<file path="config.mk">
export PLATFORM = asap7
export DESIGN_NAME = dram_arb
export DESIGN_NICKNAME = d
export VERILOG_FILES = /design/src/rtl/dram_arb.sv
export SDC_FILE = /design/constraint.sdc
export NUM_CORES = 1
export LEC_CHECK = 0
export BUFFER_PORTS_ARGS = -buffer_cell BUFx2_ASAP7_75t_R
export CORE_ASPECT_RATIO = 0.7
export CORE_MARGIN = 2
export CORE_UTILIZATION = 43
export CORNER = BC
export DETAILED_ROUTE_END_ITERATION = 10
export PLACE_DENSITY = 0.88
export SLEW_MARGIN = 0
export SYNTH_ARGS = -nofsm -noshare
export SYNTH_HDL_FRONTEND = slang
export SYNTH_SLANG_ARGS = --single-unit
</file>
<file path="constraint.sdc">
# times in ps, capacitances in fF
create_clock -name clk_i -period 170 [get_ports clk_i]
set_clock_uncertainty 5 [all_clocks]
set_input_delay 8.5 -clock clk_i [delete_from_list [all_inputs] [get_ports clk_i]]
set_output_delay 8.5 -clock clk_i [all_outputs]
set_load 3 [all_outputs]
</file>
<file path="src/rtl/dram_arb.sv">
// dram_arb: two-master arbiter in front of the single DRAM access port.
// Master 0 is the CPU data side and master 1 is the host loader / debug
// path. Each grant carries one access. The arbiter captures the winning
// request, drives the DRAM port for one cycle and, for reads, returns the
// DRAM data with a one-cycle valid pulse to the owner.
//
// Optional feature: define DRAM_ARB_RR_EN to get round-robin tie breaking.
// If the macro is undefined, master 0 has fixed priority and master 1 can
// starve while master 0 keeps requesting.
module dram_arb #(
  parameter int XLEN = 32
) (
  input  logic            clk_i,
  input  logic            rst_n_i,

  input  logic            m0_req_i,
  input  logic            m0_we_i,
  input  logic [XLEN-1:0] m0_addr_i,
  input  logic [XLEN-1:0] m0_wr_data_i,
  input  logic [3:0]      m0_byte_en_i,
  output logic            m0_gnt_o,
  output logic [XLEN-1:0] m0_rd_data_o,
  output logic            m0_rd_vld_o,

  input  logic            m1_req_i,
  input  logic            m1_we_i,
  input  logic [XLEN-1:0] m1_addr_i,
  input  logic [XLEN-1:0] m1_wr_data_i,
  input  logic [3:0]      m1_byte_en_i,
  output logic            m1_gnt_o,
  output logic [XLEN-1:0] m1_rd_data_o,
  output logic            m1_rd_vld_o,

  output logic [XLEN-1:0] dram_rd_addr_o,
  output logic [XLEN-1:0] dram_wr_addr_o,
  output logic [XLEN-1:0] dram_wr_data_o,
  output logic [3:0]      dram_wr_byte_en_o,
  input  logic [XLEN-1:0] dram_rd_data_i
);

  typedef enum logic [1:0] {
    S_IDLE   = 2'd0,
    S_ACCESS = 2'd1,
    S_RESP   = 2'd2
  } state_t;

  state_t          r_state;

  // Owner of the access in flight: 0 = master 0, 1 = master 1.
  logic            r_owner;

  // Request fields captured at the grant edge. The requester may change its
  // inputs from the cycle after the grant, so the DRAM port is driven from
  // these registers only.
  logic            r_we;
  logic [XLEN-1:0] r_addr;
  logic [XLEN-1:0] r_wr_data;
  logic [3:0]      r_byte_en;

  // One-cycle handshake pulses back to the masters.
  logic            r_gnt0;
  logic            r_gnt1;
  logic            r_vld0;
  logic            r_vld1;

`ifdef DRAM_ARB_RR_EN
  // Last master to be granted. Resets to 1 so master 0 wins the first tie.
  logic            r_last_owner;
`endif

  // Winner of the current arbitration and its request fields.
  logic            w_any_req;
  logic            w_pick;
  logic            w_sel_we;
  logic [XLEN-1:0] w_sel_addr;
  logic [XLEN-1:0] w_sel_wr_data;
  logic [3:0]      w_sel_byte_en;
  logic            w_resp;
  logic            w_write_cycle;

  // Pick the winning master among the requests present this cycle and mux its fields
  always_comb begin
    w_any_req = m0_req_i | m1_req_i;
    w_pick    = 1'b0;
`ifdef DRAM_ARB_RR_EN
    if (m0_req_i && m1_req_i) begin
      w_pick = ~r_last_owner;
    end else begin
      w_pick = m1_req_i;
    end
`else
    w_pick = m1_req_i & ~m0_req_i;
`endif
    w_sel_we      = w_pick ? m1_we_i      : m0_we_i;
    w_sel_addr    = w_pick ? m1_addr_i    : m0_addr_i;
    w_sel_wr_data = w_pick ? m1_wr_data_i : m0_wr_data_i;
    w_sel_byte_en = w_pick ? m1_byte_en_i : m0_byte_en_i;
  end

  // Access sequencer: IDLE arbitrates, ACCESS drives the port, RESP returns read data
  always_ff @(posedge clk_i or negedge rst_n_i) begin
    if (!rst_n_i) begin
      r_state      <= S_IDLE;
      r_owner      <= 1'b0;
      r_we         <= 1'b0;
      r_addr       <= '0;
      r_wr_data    <= '0;
      r_byte_en    <= 4'h0;
      r_gnt0       <= 1'b0;
      r_gnt1       <= 1'b0;
      r_vld0       <= 1'b0;
      r_vld1       <= 1'b0;
`ifdef DRAM_ARB_RR_EN
      r_last_owner <= 1'b1;
`endif
    end else begin
      r_gnt0 <= 1'b0;
      r_gnt1 <= 1'b0;
      r_vld0 <= 1'b0;
      r_vld1 <= 1'b0;
      case (r_state)
        S_IDLE: begin
          if (w_any_req) begin
            r_state      <= S_ACCESS;
            r_owner      <= w_pick;
            r_we         <= w_sel_we;
            r_addr       <= w_sel_addr;
            r_wr_data    <= w_sel_wr_data;
            r_byte_en    <= w_sel_byte_en;
            r_gnt0       <= ~w_pick;
            r_gnt1       <= w_pick;
`ifdef DRAM_ARB_RR_EN
            r_last_owner <= w_pick;
`endif
          end
        end
        S_ACCESS: begin
          if (r_we) begin
            r_state <= S_IDLE;
          end else begin
            r_state <= S_RESP;
            r_vld0  <= ~r_owner;
            r_vld1  <= r_owner;
          end
        end
        S_RESP: begin
          r_state <= S_IDLE;
        end
        default: begin
          r_state <= S_IDLE;
        end
      endcase
    end
  end

  // A write is only issued during ACCESS; at all other times byte enables are zero.
  assign w_write_cycle = (r_state == S_ACCESS) && r_we;
  assign w_resp        = (r_state == S_RESP);

  // The DRAM address/data lines hold the last captured request between accesses.
  assign dram_rd_addr_o    = r_addr;
  assign dram_wr_addr_o    = r_addr;
  assign dram_wr_data_o    = r_wr_data;
  assign dram_wr_byte_en_o = w_write_cycle ? r_byte_en : 4'h0;

  assign m0_gnt_o    = r_gnt0;
  assign m1_gnt_o    = r_gnt1;
  assign m0_rd_vld_o = r_vld0;
  assign m1_rd_vld_o = r_vld1;

  // Both masters see the DRAM read data during the response cycle. Outside
  // that cycle the data is forced to zero, so it reads as zero in reset.
  assign m0_rd_data_o = w_resp ? dram_rd_data_i : '0;
  assign m1_rd_data_o = w_resp ? dram_rd_data_i : '0;

endmodule

</file>
<file path="asap7_excerpts/config.mk">
# Some lines of asap7/config.mk
# A value set with ?= is a default, which the design's own settings replace.
export DONT_USE_CELLS          = *x1p*_ASAP7* *xp*_ASAP7*
export DONT_USE_CELLS          += SDF* ICG*
export IO_PLACER_H             ?= M4
export IO_PLACER_V             ?= M5
export MIN_ROUTING_LAYER       ?= M2
export MIN_CLK_ROUTING_LAYER   ?= M4
export MAX_ROUTING_LAYER       ?= M7
</file>
<file path="asap7_excerpts/tech.lef">
# Some lines of asap7/lef/asap7_tech_1x_201209.lef
LAYER M1
  TYPE ROUTING ;
  DIRECTION VERTICAL ;
  PITCH 0.036 ;
  WIDTH 0.018 ;
END M1
LAYER M2
  TYPE ROUTING ;
  DIRECTION HORIZONTAL ;
  WIDTH 0.018 ;
  PITCH 0.045 0.036 ;
END M2
LAYER M3
  TYPE ROUTING ;
  DIRECTION VERTICAL ;
  PITCH 0.036 ;
  WIDTH 0.018 ;
END M3
LAYER M4
  TYPE ROUTING ;
  DIRECTION HORIZONTAL ;
  PITCH 0.048 ;
  WIDTH 0.024 ;
END M4
LAYER M5
  TYPE ROUTING ;
  DIRECTION VERTICAL ;
  PITCH 0.048 ;
  WIDTH 0.024 ;
END M5
LAYER M6
  TYPE ROUTING ;
  DIRECTION HORIZONTAL ;
  PITCH 0.064 ;
  WIDTH 0.032 ;
END M6
LAYER M7
  TYPE ROUTING ;
  DIRECTION VERTICAL ;
  PITCH 0.064 ;
  WIDTH 0.032 ;
  TYPE ROUTING ;
  DIRECTION VERTICAL ;
END M7
# Some lines of asap7/lef/asap7sc7p5t_28_R_1x_220121a.lef
SITE asap7sc7p5t
  CLASS CORE ;
  SIZE 0.054 BY 0.270 ;
END asap7sc7p5t
</file>
<file path="asap7_excerpts/setRC.tcl">
# Some lines of asap7/setRC.tcl
# Resistance in kohm and capacitance in fF, per um of wire. Final timing uses extracted values instead.
set_layer_rc -layer M2 -resistance 4.62311E-02 -capacitance 1.84542E-01
set_layer_rc -layer M3 -resistance 3.63251E-02 -capacitance 1.53955E-01
set_layer_rc -layer M4 -resistance 2.03083E-02 -capacitance 1.89434E-01
set_layer_rc -layer M5 -resistance 1.93005E-02 -capacitance 1.71593E-01
set_layer_rc -layer M6 -resistance 1.18619E-02 -capacitance 1.76146E-01
set_layer_rc -layer M7 -resistance 1.25311E-02 -capacitance 1.47030E-01
set_wire_rc -signal -resistance 3.23151E-02 -capacitance 1.73323E-01
set_wire_rc -clock -resistance 5.13971E-02 -capacitance 1.44549E-01
</file>
<file path="asap7_excerpts/cells.lib">
/* Parts of the Liberty data used for synthesis and timing (excerpt, values as in the source). It
   holds, for a selection of cell families, the type with the most instances after synthesis of the
   first run. It also covers part of the worst setup path after layout of the first run. Delay
   tables are given for some arcs of that path, cut to the rows and columns near its slews and
   loads. Of an arc's conditions, only those that set its delay on the path are kept. The other
   tables are samples, cut to their first index points. All files have the units and conditions of
   the first. Everything else is left out. */
/* asap7/lib/NLDM/asap7sc7p5t_AO_RVT_FF_nldm_211120.lib.gz */
library (asap7sc7p5t_AO_RVT_FF_nldm_211120) {
  delay_model : table_lookup;
  capacitive_load_unit (1,ff);
  leakage_power_unit : "1pW";
  time_unit : "1ps";
  voltage_unit : "1V";
  nom_temperature : 0;
  nom_voltage : 0.77;
  operating_conditions (PVT_0P77V_0C) {
    process : 1;
    temperature : 0;
    voltage : 0.77;
  }
  lu_table_template (delay_template_7x7_x1) {
    variable_1 : input_net_transition;
    variable_2 : total_output_net_capacitance;
  }
  cell (AO21x2_ASAP7_75t_R) {
    area : 0.10206;
    pin (Y) {
      direction : output;
      function : "(A1 * A2) + (B)";
      max_capacitance : 92.16;
      timing () {
        related_pin : "B";
        timing_sense : positive_unate;
        timing_type : combinational;
        when : "(!A1 * A2)";
        cell_fall (delay_template_7x7_x1) {
          index_1 ("5, 10");
          index_2 ("5.76, 11.52, 23.04");
          values ( \
            "24.7912, 32.0245, 45.6313", \
            "25.9234, 33.1678, 46.769" \
          );
        }
      }
    }
    pin (A1) {
      direction : input;
      capacitance : 0.619635;
    }
    pin (A2) {
      direction : input;
      capacitance : 0.635558;
    }
    pin (B) {
      direction : input;
      capacitance : 0.635811;
    }
  }
}
/* asap7/lib/NLDM/asap7sc7p5t_INVBUF_RVT_FF_nldm_220122.lib.gz */
library (asap7sc7p5t_INVBUF_RVT_FF_nldm_211120) {
  lu_table_template (delay_template_7x7_x1) {
    variable_1 : input_net_transition;
    variable_2 : total_output_net_capacitance;
  }
  cell (BUFx2_ASAP7_75t_R) {
    area : 0.0729;
    leakage_power () {
      value : 86.9786;
    }
    pin (Y) {
      direction : output;
      function : "A";
      max_capacitance : 92.16;
    }
    pin (A) {
      direction : input;
      capacitance : 0.577042;
    }
  }
  cell (BUFx6f_ASAP7_75t_R) {
    area : 0.1458;
    pin (Y) {
      direction : output;
      function : "A";
      max_capacitance : 184.32;
      timing () {
        related_pin : "A";
        timing_sense : positive_unate;
        timing_type : combinational;
        cell_fall (delay_template_7x7_x1) {
          index_1 ("20, 40");
          index_2 ("2.88, 5.76, 11.52");
          values ( \
            "16.4406, 18.0847, 20.795", \
            "20.8547, 22.59, 25.426" \
          );
        }
      }
    }
    pin (A) {
      direction : input;
      capacitance : 1.33316;
    }
  }
  cell (INVx1_ASAP7_75t_R) {
    area : 0.04374;
    leakage_power () {
      value : 32.6162;
    }
    pin (Y) {
      direction : output;
      function : "!A";
      max_capacitance : 46.08;
    }
    pin (A) {
      direction : input;
      capacitance : 0.683716;
    }
  }
}
/* asap7/lib/NLDM/asap7sc7p5t_OA_RVT_FF_nldm_211120.lib.gz */
library (asap7sc7p5t_OA_RVT_FF_nldm_211120) {
  power_lut_template (power_template_7x7_x1) {
    variable_1 : input_transition_time;
    variable_2 : total_output_net_capacitance;
  }
  cell (OA31x2_ASAP7_75t_R) {
    area : 0.2187;
    leakage_power () {
      value : 137.086;
    }
    pin (Y) {
      direction : output;
      function : "(A1 * B1) + (A2 * B1) + (A3 * B1)";
      max_capacitance : 92.16;
      internal_power () {
        related_pin : "B1";
        when : "(!A1 * !A2 * A3)";
        rise_power (power_template_7x7_x1) {
          index_1 ("5, 10");
          index_2 ("1.44, 2.88, 5.76");
          values ( \
            "0.226147, 0.233263, 0.243731", \
            "0.22243, 0.229426, 0.239915" \
          );
        }
      }
    }
    pin (A1) {
      direction : input;
      capacitance : 0.976859;
    }
    pin (A2) {
      direction : input;
      capacitance : 0.981166;
    }
    pin (A3) {
      direction : input;
      capacitance : 1.15869;
    }
    pin (B1) {
      direction : input;
      capacitance : 0.556164;
    }
  }
}
/* asap7/lib/NLDM/asap7sc7p5t_SIMPLE_RVT_FF_nldm_211120.lib.gz */
library (asap7sc7p5t_SIMPLE_RVT_FF_nldm_250407) {
  lu_table_template (delay_template_7x7) {
    variable_1 : input_net_transition;
    variable_2 : total_output_net_capacitance;
  }
  cell (AND3x1_ASAP7_75t_R) {
    area : 0.08748;
    cell_leakage_power : 64.4823;
    leakage_power () {
      value : 64.4823;
    }
    pin (Y) {
      direction : output;
      function : "(A * B * C)";
      max_capacitance : 46.08;
    }
    pin (A) {
      direction : input;
      capacitance : 0.653322;
    }
    pin (B) {
      direction : input;
      capacitance : 0.612447;
    }
    pin (C) {
      direction : input;
      capacitance : 0.645417;
    }
  }
  cell (NAND2x2_ASAP7_75t_R) {
    area : 0.1458;
    pin (Y) {
      direction : output;
      function : "(!A) + (!B)";
      max_capacitance : 92.16;
      timing () {
        related_pin : "A";
        timing_sense : negative_unate;
        timing_type : combinational;
        cell_fall (delay_template_7x7) {
          index_1 ("5, 10, 20");
          index_2 ("1.44, 2.88");
          values ( \
            "5.64315, 7.15703", \
            "6.47203, 8.15721", \
            "7.55502, 9.50071" \
          );
        }
      }
    }
    pin (A) {
      direction : input;
      capacitance : 2.09909;
    }
    pin (B) {
      direction : input;
      capacitance : 2.22176;
    }
  }
  cell (OR2x2_ASAP7_75t_R) {
    area : 0.08748;
    pin (Y) {
      direction : output;
      function : "(A) + (B)";
      max_capacitance : 92.16;
      timing () {
        related_pin : "B";
        timing_sense : positive_unate;
        timing_type : combinational;
        cell_rise (delay_template_7x7) {
          index_1 ("5, 10");
          index_2 ("1.44, 2.88, 5.76");
          values ( \
            "13.5232, 15.8733, 20.0137", \
            "15.043, 17.3886, 21.5341" \
          );
        }
      }
    }
    pin (A) {
      direction : input;
      capacitance : 0.574119;
    }
    pin (B) {
      direction : input;
      capacitance : 0.572042;
    }
  }
}
/* asap7/lib/NLDM/asap7sc7p5t_SEQ_RVT_FF_nldm_220123.lib */
library (asap7sc7p5t_SEQ_RVT_FF_nldm_220123) {
  lu_table_template (delay_template_7x7) {
    variable_1 : input_net_transition;
    variable_2 : total_output_net_capacitance;
  }
  power_lut_template (passive_power_template_7x1) {
    variable_1 : input_transition_time;
  }
  cell (DFFASRHQNx1_ASAP7_75t_R) {
    area : 0.37908;
    leakage_power () {
      value : 190.671;
    }
    pin (QN) {
      direction : output;
      function : "IQN";
      max_capacitance : 46.08;
      timing () {
        related_pin : "CLK";
        timing_sense : non_unate;
        timing_type : rising_edge;
        cell_rise (delay_template_7x7) {
          index_1 ("10, 20, 40");
          index_2 ("2.88, 5.76");
          values ( \
            "47.8334, 57.5094", \
            "50.5411, 60.2201", \
            "54.4694, 64.1477" \
          );
        }
      }
    }
    pin (CLK) {
      direction : input;
      capacitance : 0.503152;
      internal_power () {
        when : "(!D * !RESETN * !SETN * !QN)";
        rise_power (passive_power_template_7x1) {
          index_1 ("5, 10");
          values ( \
            "0.3345, 0.32966" \
          );
        }
      }
    }
    pin (D) {
      direction : input;
      capacitance : 0.623429;
    }
    pin (RESETN) {
      direction : input;
      capacitance : 0.802909;
    }
    pin (SETN) {
      direction : input;
      capacitance : 1.16446;
    }
    ff (IQN,IQNN) {
      clear : "!SETN";
      clocked_on : "CLK";
      next_state : "!D";
      preset : "!RESETN";
    }
  }
}
</file>
Word-level counts from Yosys, hierarchy flattened
Index checks and enable logic that the tools add are counted.
{"block": "totals", "in_bits": 174, "out_inout_bits": 168, "regBits": 76, "word_cells": 38}
{"block": "classes", "bitwise": 5, "reduce_logical": 3, "muxes": 17, "n_eq_ne": 3}
{"op": "32-bit two-way mux", "n": 3}
{"op": "1-bit two-way mux", "n": 9}
{"op": "4-bit two-way mux", "n": 2}
{"op": "2-bit two-way mux", "n": 2}
{"op": "2-bit one-hot mux with 2 select lines", "n": 1}
{"op": "1-bit NOT", "n": 3}
{"op": "2-bit by 1-bit equality test with 1-bit output, second input constant", "n": 1}
{"op": "2-bit equality test, second input constant", "n": 1}
{"op": "2-bit zero test", "n": 1}
{"op": "2-bit != test, second input constant", "n": 1}
{"op": "2-bit AND reduction", "n": 1}
{"op": "1-bit AND", "n": 1}
{"op": "1-bit logical AND", "n": 1}
{"op": "1-bit OR", "n": 1}

Depth between registers and ports, before layout
Gate-level depths: netlist of the first run.
{"block": "depth", "depth_word": 5, "ltp_mapped": 8, "depth_no_buf": 5}

Worst setup path after synthesis of the first run
OpenSTA, ideal clock, no wires.
{"block": "synth_timing", "path_type": "reg2reg", "startpoint": "reg r_state[1]", "endpoint": "reg r_addr[0], in the netlist dram_rd_addr_o[0]", "required_ps": 150.3, "stages_incl_launch_ff": 7, "synth_period_minus_slack_ps": 177.1, "setup_ps": 14.7, "slack_ps": -7.1, "path_buffers": 3, "arrival_ps": 157.4, "cell_sequence": "DFFASRHQNx1 -> NAND2x1 -> AO21x1 -> BUFx6f -> BUFx6f -> BUFx4f -> OA31x2"}
{"block": "synth_via", "elab_chain_len": 2}
{"item": "start: declaration", "line": "47", "source": "state_t r_state;"}
{"item": "start signal: assignment", "line": "103", "source": "r_state <= S_IDLE;"}
{"item": "start signal: assignment", "line": "124", "source": "r_state <= S_ACCESS;"}
{"item": "start signal: assignment", "line": "139", "source": "r_state <= S_IDLE;"}
{"item": "2-bit zero test", "line": "121", "source": "case (r_state)"}
{"item": "2-bit AND reduction (no line)"}
{"item": "end signal: assignment", "line": "127", "source": "r_addr <= w_sel_addr;"}
{"item": "end: declaration", "line": "56", "source": "logic [XLEN-1:0] r_addr;"}
Every way passes these cells.
A chain may end at the register's enable or synchronous reset.

Worst setup path in the final report of the first run
{"block": "layout_timing", "startpoint": "reg r_state[0]", "endpoint": "reg r_wr_data[17], in the netlist dram_wr_data_o[17]"}
{"block": "layout_via", "elab_chain_len": 2}
{"item": "2-bit zero test", "line": "121"}
{"item": "2-bit AND reduction (no line)"}
{"item": "end signal: assignment", "line": "128", "source": "r_wr_data <= w_sel_wr_data;"}
{"item": "end: declaration", "line": "57", "source": "logic [XLEN-1:0] r_wr_data;"}
Every way passes these cells.

Use of the excerpt's cells after synthesis of the first run
{"cell": "AND3x1", "n": 104, "area_um2": 9.098}
{"cell": "BUFx2", "n": 104, "area_um2": 7.582}
{"cell": "DFFASRHQNx1", "n": 76, "area_um2": 28.810}
{"cell": "INVx1", "n": 76, "area_um2": 3.324}
{"cell": "OA31x2", "n": 69, "area_um2": 15.090}
{"cell": "OR2x2", "n": 69, "area_um2": 6.036}
{"cell": "BUFx6f", "n": 5, "area_um2": 0.729}
{"cell": "other types (12)", "n": 91, "area_um2": 9.185}
{"cell": "total", "n": 594, "area_um2": 79.855}

Cell delays on the worst setup path of the routed design of the first run
Extracted parasitics: loads include the wires, and delays are computed at the effective capacitance, not at the whole load.
{"block": "layout_path_start", "path_type": "reg2reg", "launch_clock_arrival_ps": 48.4}
{"cell": "DFFASRHQNx1", "pins": "CLK->QN", "edges": "rise->rise", "input_wire_delay_ps": 0.0, "input_transition_ps": 17.5, "load_cap_fF": 2.91, "arc_delay_ps": 49.9}
{"cell": "BUFx3", "pins": "A->Y", "edges": "rise->rise", "input_wire_delay_ps": 0.2, "input_transition_ps": 27.9, "load_cap_fF": 2.21, "arc_delay_ps": 18.1}
{"cell": "NAND2x2", "pins": "A->Y", "edges": "rise->fall", "input_wire_delay_ps": 0.2, "input_transition_ps": 8.4, "load_cap_fF": 1.47, "arc_delay_ps": 6.2}
{"cell": "AO21x2", "pins": "B->Y", "edges": "fall->fall", "input_wire_delay_ps": 0.1, "input_transition_ps": 7.1, "load_cap_fF": 8.15, "arc_delay_ps": 27.9}
{"cell": "BUFx6f", "pins": "A->Y", "edges": "fall->fall", "input_wire_delay_ps": 0.3, "input_transition_ps": 25.6, "load_cap_fF": 4.03, "arc_delay_ps": 18.2}
{"cell": "INVx6", "pins": "A->Y", "edges": "fall->rise", "input_wire_delay_ps": 0.4, "input_transition_ps": 7.7, "load_cap_fF": 9.20, "arc_delay_ps": 7.9}
{"cell": "BUFx12f", "pins": "A->Y", "edges": "rise->rise", "input_wire_delay_ps": 0.8, "input_transition_ps": 12.5, "load_cap_fF": 5.29, "arc_delay_ps": 13.5}
{"cell": "OR2x2", "pins": "B->Y", "edges": "rise->rise", "input_wire_delay_ps": 1.2, "input_transition_ps": 7.8, "load_cap_fF": 1.13, "arc_delay_ps": 13.8}
{"cell": "OA31x2", "pins": "B1->Y", "edges": "rise->rise", "input_wire_delay_ps": 0.2, "input_transition_ps": 7.1, "load_cap_fF": 1.72, "arc_delay_ps": 22.0}
{"block": "layout_capture", "arrival_ps": 229.6, "required_ps": 200.6, "slack_ps": -29.0}

==> results of run 1 <==
==> repair_timing <==
action / 4_1_cts / 5_1_grt
setup buffers: 9 / 3
hold buffers: 208 / 82
gates cloned: 11 / 3
pin swaps: 50 / 13
endpoints found under the hold margin: 144 / 43
resized for setup: 102 / 70
endpoints found under the setup margin: 113 / 137
==> cell usage after synthesis <==
| master | instances |
|---|---|
| NAND2x1_ASAP7_75t_R | 1 |
| OA21x2_ASAP7_75t_R | 69 |
| INVx4_ASAP7_75t_R | 2 |
| OR3x1_ASAP7_75t_R | 1 |
| INVx3_ASAP7_75t_R | 1 |
| OA31x2_ASAP7_75t_R | 69 |
| AND3x1_ASAP7_75t_R | 104 |
| NOR2x1_ASAP7_75t_R | 4 |
| INVx1_ASAP7_75t_R | 76 |
| AND4x1_ASAP7_75t_R | 1 |
| AO21x1_ASAP7_75t_R | 1 |
| BUFx2_ASAP7_75t_R | 104 |
| BUFx6f_ASAP7_75t_R | 5 |
| AND2x2_ASAP7_75t_R | 2 |
| TIEHIx1_ASAP7_75t_R | 1 |
| OR2x2_ASAP7_75t_R | 69 |
| OA22x2_ASAP7_75t_R | 1 |
| BUFx4f_ASAP7_75t_R | 7 |
| DFFASRHQNx1_ASAP7_75t_R | 76 |
==> area by class of cell <==
class                   count  share of cell area (%)
multi-input cells         322                    29.2
tie cells                  76                    2.45
well taps                  82                    1.76
repair inverters            2                   0.172
clock buffers              14                    1.37
flip-flops and latches     76                    21.2
clock inverters             2                   0.107
inverters                  79                    2.69
repair buffers            680                    41.1
==> per-stage QoR <==
| step | std cells | power (mW) | instance area (µm²) |
|---|---|---|---|
| after floorplan | 669 | 3.89 | 83.4 |
| after global placement | 1001 | 4.61 | 104 |
| after detailed placement | 1001 | 4.65 | 104 |
| after CTS | 1245 | 5.74 | 127 |
| after global routing | 1333 | 6.17 | 136 |
| final | 1333 | 6.01 | 136 |
==> worst reg2reg max path: stages (launching register included) <==
cell	delay, ps
DFFASRHQNx1_ASAP7_75t_R	50
BUFx3_ASAP7_75t_R	18
NAND2x2_ASAP7_75t_R	6
AO21x2_ASAP7_75t_R	28
BUFx6f_ASAP7_75t_R	19
INVx6_ASAP7_75t_R	8
BUFx12f_ASAP7_75t_R	14
OR2x2_ASAP7_75t_R	15
OA31x2_ASAP7_75t_R	22
==> how the worst max path moves through the flow <==
stage | startpoint | slack, ps | end
after floorplan | r_state[1] | -3 | dram_rd_addr_o[0]
after global placement | r_state[1] | 0.2 | dram_wr_data_o[30]
after detailed placement | r_state[1] | -2 | dram_rd_addr_o[2]
after CTS | r_state[0] | -26 | dram_wr_byte_en_o[3]
after global routing | r_state[0] | -34 | dram_wr_data_o[20]
final | r_state[0] | -29 | dram_wr_data_o[17]
==> flip-flops by register name (all words and copies together), names as in the netlist <==
signal          cells
m0_gnt_o            1
m1_gnt_o            1
r_state             2
m1_rd_vld_o         1
r_owner             1
r_we                1
r_byte_en           4
dram_wr_data_o     32
m0_rd_vld_o         1
dram_rd_addr_o     32
==> cell families (layout without fill, tap and decap cells) <==
| group | Yosys count | count (layout) | synth area share (%) |
|---|---|---|---|
| buf+inv | 195 | 777 | 15.9 |
| simple gates | 182 | 182 | 20.0 |
| compound gates | 140 | 140 | 28.0 |
| flops | 76 | 76 | 36.1 |
| other cells | 1 | 76 | 0.0548 |
==> metal layers <==
layer / track usage [%] / share of wire (%) / wire [µm]
M7: 0 / 0 / 0
M6: 0 / 0 / 0
M5: 4.55 / 6.4 / 219
M4: 7.25 / 19 / 650
M3: 22.3 / 46 / 1570
M2: 23.9 / 29 / 973
==> where the power goes <==
part	switching, mW	internal (mW)	total (mW)
Clock	0.246	0.284	0.530
Sequential	0.126	1.20	1.33
Combinational	1.95	2.20	4.15
Total	2.32	3.69	6.01
==> metrics list, run 1 <==
- Across the whole layout, storage elements account for 28.8 µm².
* Post-synthesis cell type with the largest combined area: DFFASRHQNx1_ASAP7_75t_R
* VDD IR max: 24.1 mV
* Fin Hold WS: 1.91 ps
- The floorplan step defined a core boundary enclosing 179 µm².
- Most common cell after layout, fill and taps aside: BUFx2_ASAP7_75t_R
- Die span in y: 15.4 µm
* Yosys cell types: 19
* Synthesized cell area: 79.9 µm²
* Count of nets left with antenna violations after detail routing: 0
* Remaining Overflow, GRT: 0
- Setup repair after global routing could not meet its margin everywhere.
- Derived from the worst setup path, the maximum achievable clock frequency is 5030 MHz.
- Initial DRC Count: 200
- The number of hold violations in the final report was 0.
* Gp weighted congestion: 0.563
- Worst setup slack after placement: -2.03 ps
- In the final layout, the multi-input gates occupy 39.7 µm².
- STA puts the critical path data required time at 201 ps.
- The endpoint identified for the worst register-to-register timing path is dram_wr_data_o[17].
- The worst register-to-register path has a depth of 8.
- Number of synthesized register bits: 76
- For this run, the slowest stage of the critical path takes 50 ps.
- After layout, the worst setup slack is -29.0 ps.
* Outcome: finished with violations
- Latest clock arrival within the worst-skew pair: 48 ps
- Count of nets after finishing: 1420
- The number of buffers and inverters on the critical path is 4.
- In this run the critical register-to-register path is launched from r_state[0].
- In the routed layout, each cell is associated on average with a via count of 6.60.
- In this run the most critical hold path is launched from m0_addr_i[16].
- Count of maximum capacitance violations: 0
- The worst setup path is launched from a flop.
- Fraction of the core area covered by cells at the end of the flow: 75.8%
* Hold WC Path Type: in2reg
- Setup violations remaining at the end of the flow were counted as 137.
- Post-synthesis cell count: 594
- In this run the count of I/O pins placed on the die edge is 342.
* Tightest slew margin relative to the limit: 50.1%
- CTS placed an instance of BUFx4_ASAP7_75t_R at the clock tree root.
- YS warnings: 1
- The top cell type by area accounts for 36.1% of the synthesized area.
- The routed design has 3410 µm of wire.
* Total global-route track usage: 11.8%
* Maximum net fanout on the critical path: 7
- Endpoint, Worst Hold: dram_rd_addr_o[16]
* Worst setup EP type: flop
- The floorplan step defined a die boundary enclosing 312 µm².
* Detail Placement HPWL: 2090 µm
* Drt wl/cell: 2.56 µm
- The floorplan has 41 rows.
- Worst EP arrival: 230 ps
- In this run the number of cells on the critical path is 8.
- In this run the static leakage power is 78.7 nW.
* Initial standard-cell utilization of the core: 44.5%
* Final period util: 117%
* Fraction of layout cells with a size suffix above 1: 74.0%
* Total power density per cell area: 44200 nW/µm²
* Clock tree from TritonCTS: done
- The filler cells instantiated in the layout total 654.
- Entering global routing, the biggest net connects 72 pins.
* Avg Inst Size Synth: 0.134 µm²
* First-pass GRT wire length: 4630 µm
* Die Width: 20.3 µm
* Vias in the first global route: 7962
* Max stage delay cell, worst path: DFFASRHQNx1_ASAP7_75t_R
* Ant diodes: 0
* Number of buffers inserted during clock tree synthesis: 9
- The final reports fail on negative setup slack.
- Counting every sink on the clock net gives 76.
- For the pin with the worst max-slew slack, the measured transition is 160 ps.
* Via count: 8799
* CTS H-tree depth: 3
- Walking the worst path, the cells encountered are BUFx3 -> NAND2x2 -> AO21x2 -> BUFx6f -> INVx6 -> BUFx12f -> OR2x2 -> OA31x2.
- The critical path is of the reg2reg type.
* Top library cells by usage in the layout, fill and taps aside: 566 x BUFx2_ASAP7_75t_R, 93 x AND3x1_ASAP7_75t_R, 76 x DFFASRHQNx1_ASAP7_75t_R, 76 x TIEHIx1_ASAP7_75t_R, 75 x INVx1_ASAP7_75t_R
* Setup TNS: -3181 ps
* Final count of pins violating max slew: 0
- Part of the Yosys area used for sequential elements: 36.1%
- Layout-stage area growth over the synthesis result: 70.2%
* DRC violation count after routing: 0
- After layout, the minimum clock period comes to 199 ps.
- Worst path top cell family by delay: buffers and inverters
- # port buffers: 341
- For flop-to-flop paths, the worst setup slack is -29 ps.
- Clock-pin slew on the worst setup and hold paths: 20 ps
* Hold depth: 5
- First drt pass iteration count: 4
- By area the synthesized netlist is led by DFFASRHQNx1_ASAP7_75t_R 36%, OA31x2_ASAP7_75t_R 19%, AND3x1_ASAP7_75t_R 11%.
* Deepest clock path buffer count: 2
Note: power is estimated with default switching activity, not from simulation.
==> run 2: changes to the inputs <==
Settings changed: SETUP_SLACK_MARGIN from default to 20.0.
==> run 2 against run 1 <==
The flow still finishes with violations (negative setup slack). Routed wire length up 1.3%. Utilization up 0.41 points. Via count up 0.94%. Maximum frequency up 1.9%. Critical endpoint is now dram_wr_byte_en_o[0].
==> metrics list, run 2 (synthesized netlist as in run 1, its figures left out) <==
- The layout net count came to 1425 (+0.35%).
- The shortest period the worst path allows was 195 ps (-3.76 ps).
* Worst EP required: 157 ps (-44 ps)
- Fraction of layout cells with a size suffix above 1: 74.0% (about the same)
- The diode insertion count for antenna repair was 0 (unchanged).
* Final Hold Fails: 0 (unchanged)
- The total I/O pin count is 342 (unchanged).
- The sequential group share of total power is 21.9% (-0.2 points).
- Top library cells by usage in the layout, fill and taps aside: 568 x BUFx2_ASAP7_75t_R, 93 x AND3x1_ASAP7_75t_R, 76 x DFFASRHQNx1_ASAP7_75t_R, 76 x TIEHIx1_ASAP7_75t_R, 75 x INVx1_ASAP7_75t_R
- In this design, the largest share of critical-path delay is due to flip-flops.
- The number of core rows was 41 (unchanged).
- VDD IR max: 24.5 mV (+1.6%)
- Setup TNS: -2569 ps (+612 ps)
- Violations in the final reports: negative setup slack
* Initial DRC Count: 185 (-7.5%)
- Number of buffers inserted during clock tree synthesis: 9 (unchanged)
- The signal on the critical path passes through BUFx10 -> OR3x2 -> NOR2x1 -> BUFx3.
* Die Width: 20.3 µm (unchanged)
- The average routed wire per standard cell came to 2.58 µm (+0.91%).
- Compared with the post-synthesis result, the final layout area differs by 71.2%.
- Power share of the clock group: 8.7% (about the same)
- The power density of the placed cells is 44500 nW/µm² (+0.80%).
* Pin count of the biggest net entering global routing: 72 (unchanged)
* CTS H-tree depth: 3 (unchanged)
- Total global-route track usage: 11.9% (+0.14 points)
* Endpoints failing setup: 137 (unchanged)
- STA classifies the critical path startpoint as a flop.
- The delay of the slowest cell on the worst path is 52 ps (+2 ps).
* Latest clock arrival within the worst-skew pair: 48 ps (about the same)
- The total die area was 312 µm² (unchanged).
- Count of nets left with antenna violations after detail routing: 0 (unchanged)
- Clock root buffer: BUFx4_ASAP7_75t_R
- The least setup slack across all paths after layout was -25.2 ps (+3.76 ps).
- The number of buffers inserted by port buffering was 341 (unchanged).
- DRC violation count after routing: 0 (unchanged)
* First-pass GRT wire length: 4670 µm (+0.84%)
- The via density per instance is 6.64 (+0.57%).
- Fmax achieved: 5120 MHz (+1.9%)
* Switching power of the nets: 2.34 mW (+0.81%)
- Clock tree from TritonCTS: done
- The data arrival time of the worst path came to 182 ps (-48 ps).
- Die span in y: 15.4 µm (unchanged)
- The sum of buffers and inverters on the critical path was 2 (-2).
* Worst setup EP type: primary output
- Wire length reported by the detailed router: 3460 µm (+1.3%)
- Setup repair after global routing could not meet its margin everywhere.
* Hold WC Path Type: in2reg
- The design internal power was 3.75 mW (+1.7%).
- The core footprint is 179 µm² (unchanged).
- Maximum net fanout on the critical path: 4 (-3)
- Fraction of the core area covered by cells at the end of the flow: 76.2% (+0.41 points)
- Gp weighted congestion: 0.563 (unchanged)
* Final Power: 6.09 mW (+1.3%)
- The final cycle utilization of the critical path was 115% (-2.2 points).
- Deepest clock path buffer count: 2 (unchanged)
- Static power due to leakage: 79.5 nW (+1.0%)
- Tightest slew margin relative to the limit: 39.7% (-10 points)
* First drt pass iteration count: 4 (unchanged)
- The vias after detailed routing came to 8882 (+0.94%).
* Final count of pins violating max slew: 0 (unchanged)
* Count of maximum capacitance violations: 0 (unchanged)
- Crit Path Class: reg2out
- Net Sw Frac: 38.4% (-0.20 points)
- The internal reg-to-reg setup slack came to -23 ps (+6 ps).
- The proportion of power drawn by combinational gates came to 69.4% (+0.4 points).
* Max stage delay cell, worst path: DFFASRHQNx1_ASAP7_75t_R
- Vias in the first global route: 7999 (+0.46%)
- Clock-pin slew on the worst setup and hold paths: 21 ps (about the same)
- The clock sink count is 76 (unchanged).
- The post-placement worst setup slack came to -2.03 ps (unchanged).
* Remaining Overflow, GRT: 0 (unchanged)
- Total of fill cells in the finished design: 644 (-1.5%)
- Outcome: finished with violations
- Worst Max-Slew Pin Slew: 193 ps (+33.2 ps)
- The library cell used most frequently in the layout, excluding fill and tap cells, is BUFx2_ASAP7_75t_R.
- Detail Placement HPWL: 2090 µm (unchanged)
- The initial core utilization came to 44.5% (unchanged).
run 2: worst paths after layout:
check                               from              endpoint  cells after the start
max in group asynchronous        rst_n_i               r_owner                      5
setup / recovery              r_state[0]  dram_wr_byte_en_o[0]                      4
hold reg to reg                  r_owner           m0_rd_vld_o                      1
setup reg to reg              r_state[1]     dram_rd_addr_o[1]                      9
hold / removal             m0_addr_i[16]    dram_rd_addr_o[16]                      5
min in group asynchronous        rst_n_i          r_byte_en[2]                      5
run 2: worst min-delay path, cell delays in order:
cell and delay [ps]:
BUFx2_ASAP7_75t_R 10, BUFx2_ASAP7_75t_R 12, BUFx2_ASAP7_75t_R 12, OA21x2_ASAP7_75t_R 11
OA31x2_ASAP7_75t_R 16
run 2: cell type report:
cell class	instances	area (µm²)	area share (%)
repair buffers	685	56.7	41.5
repair inverters	2	0.233	0.171
inverters	79	3.66	2.68
well taps	82	2.39	1.75
flip-flops and latches	76	28.8	21.1
tie cells	76	3.32	2.43
clock inverters	2	0.146	0.107
clock buffers	14	1.87	1.37
multi-input cells	322	39.5	28.9
run 2: timing repair:
item | 4_1_cts | 5_1_grt
setup endpoints to repair | 139 | 139
setup buffers | 12 | 3
pin swaps | 48 | 11
cloned | 14 | 0
hold buffers | 210 | 82
endpoints found under the hold margin | 144 | 44
gates resized for setup | 112 | 68
run 2: power groups by stage:
| stage | Combinational [mW] | Clock [mW] | Sequential [mW] |
|---|---|---|---|
| 2_1_floorplan | 2.56 | 0 | 1.33 |
| 3_3_place_gp | 3.27 | 0 | 1.34 |
| 3_5_place_dp | 3.31 | 0 | 1.34 |
| 4_1_cts | 4.00 | 0.528 | 1.33 |
| 5_1_grt | 4.35 | 0.553 | 1.34 |
| 6_report | 4.23 | 0.531 | 1.33 |
run 2: metal layers:
layer | track usage (%) | wire (µm) | up-vias
M7 | 0 | 7 | -
M6 | 0 | 5 | 8
M5 | 4.63 | 216 | 8
M4 | 7.40 | 661 | 233
M3 | 22.7 | 1580 | 1020
M2 | 23.9 | 987 | 4469
M1 | - | - | 3144
run 2: through the flow:
step,instances,hold WS [ps],area [µm²]
finish,1338,2.11,137
global route,1338,-0.544,137
CTS,1253,-21.1,128
detailed placement,1001,13.9,104
global placement,1001,14.4,104
floorplan,669,-13.4,83.4
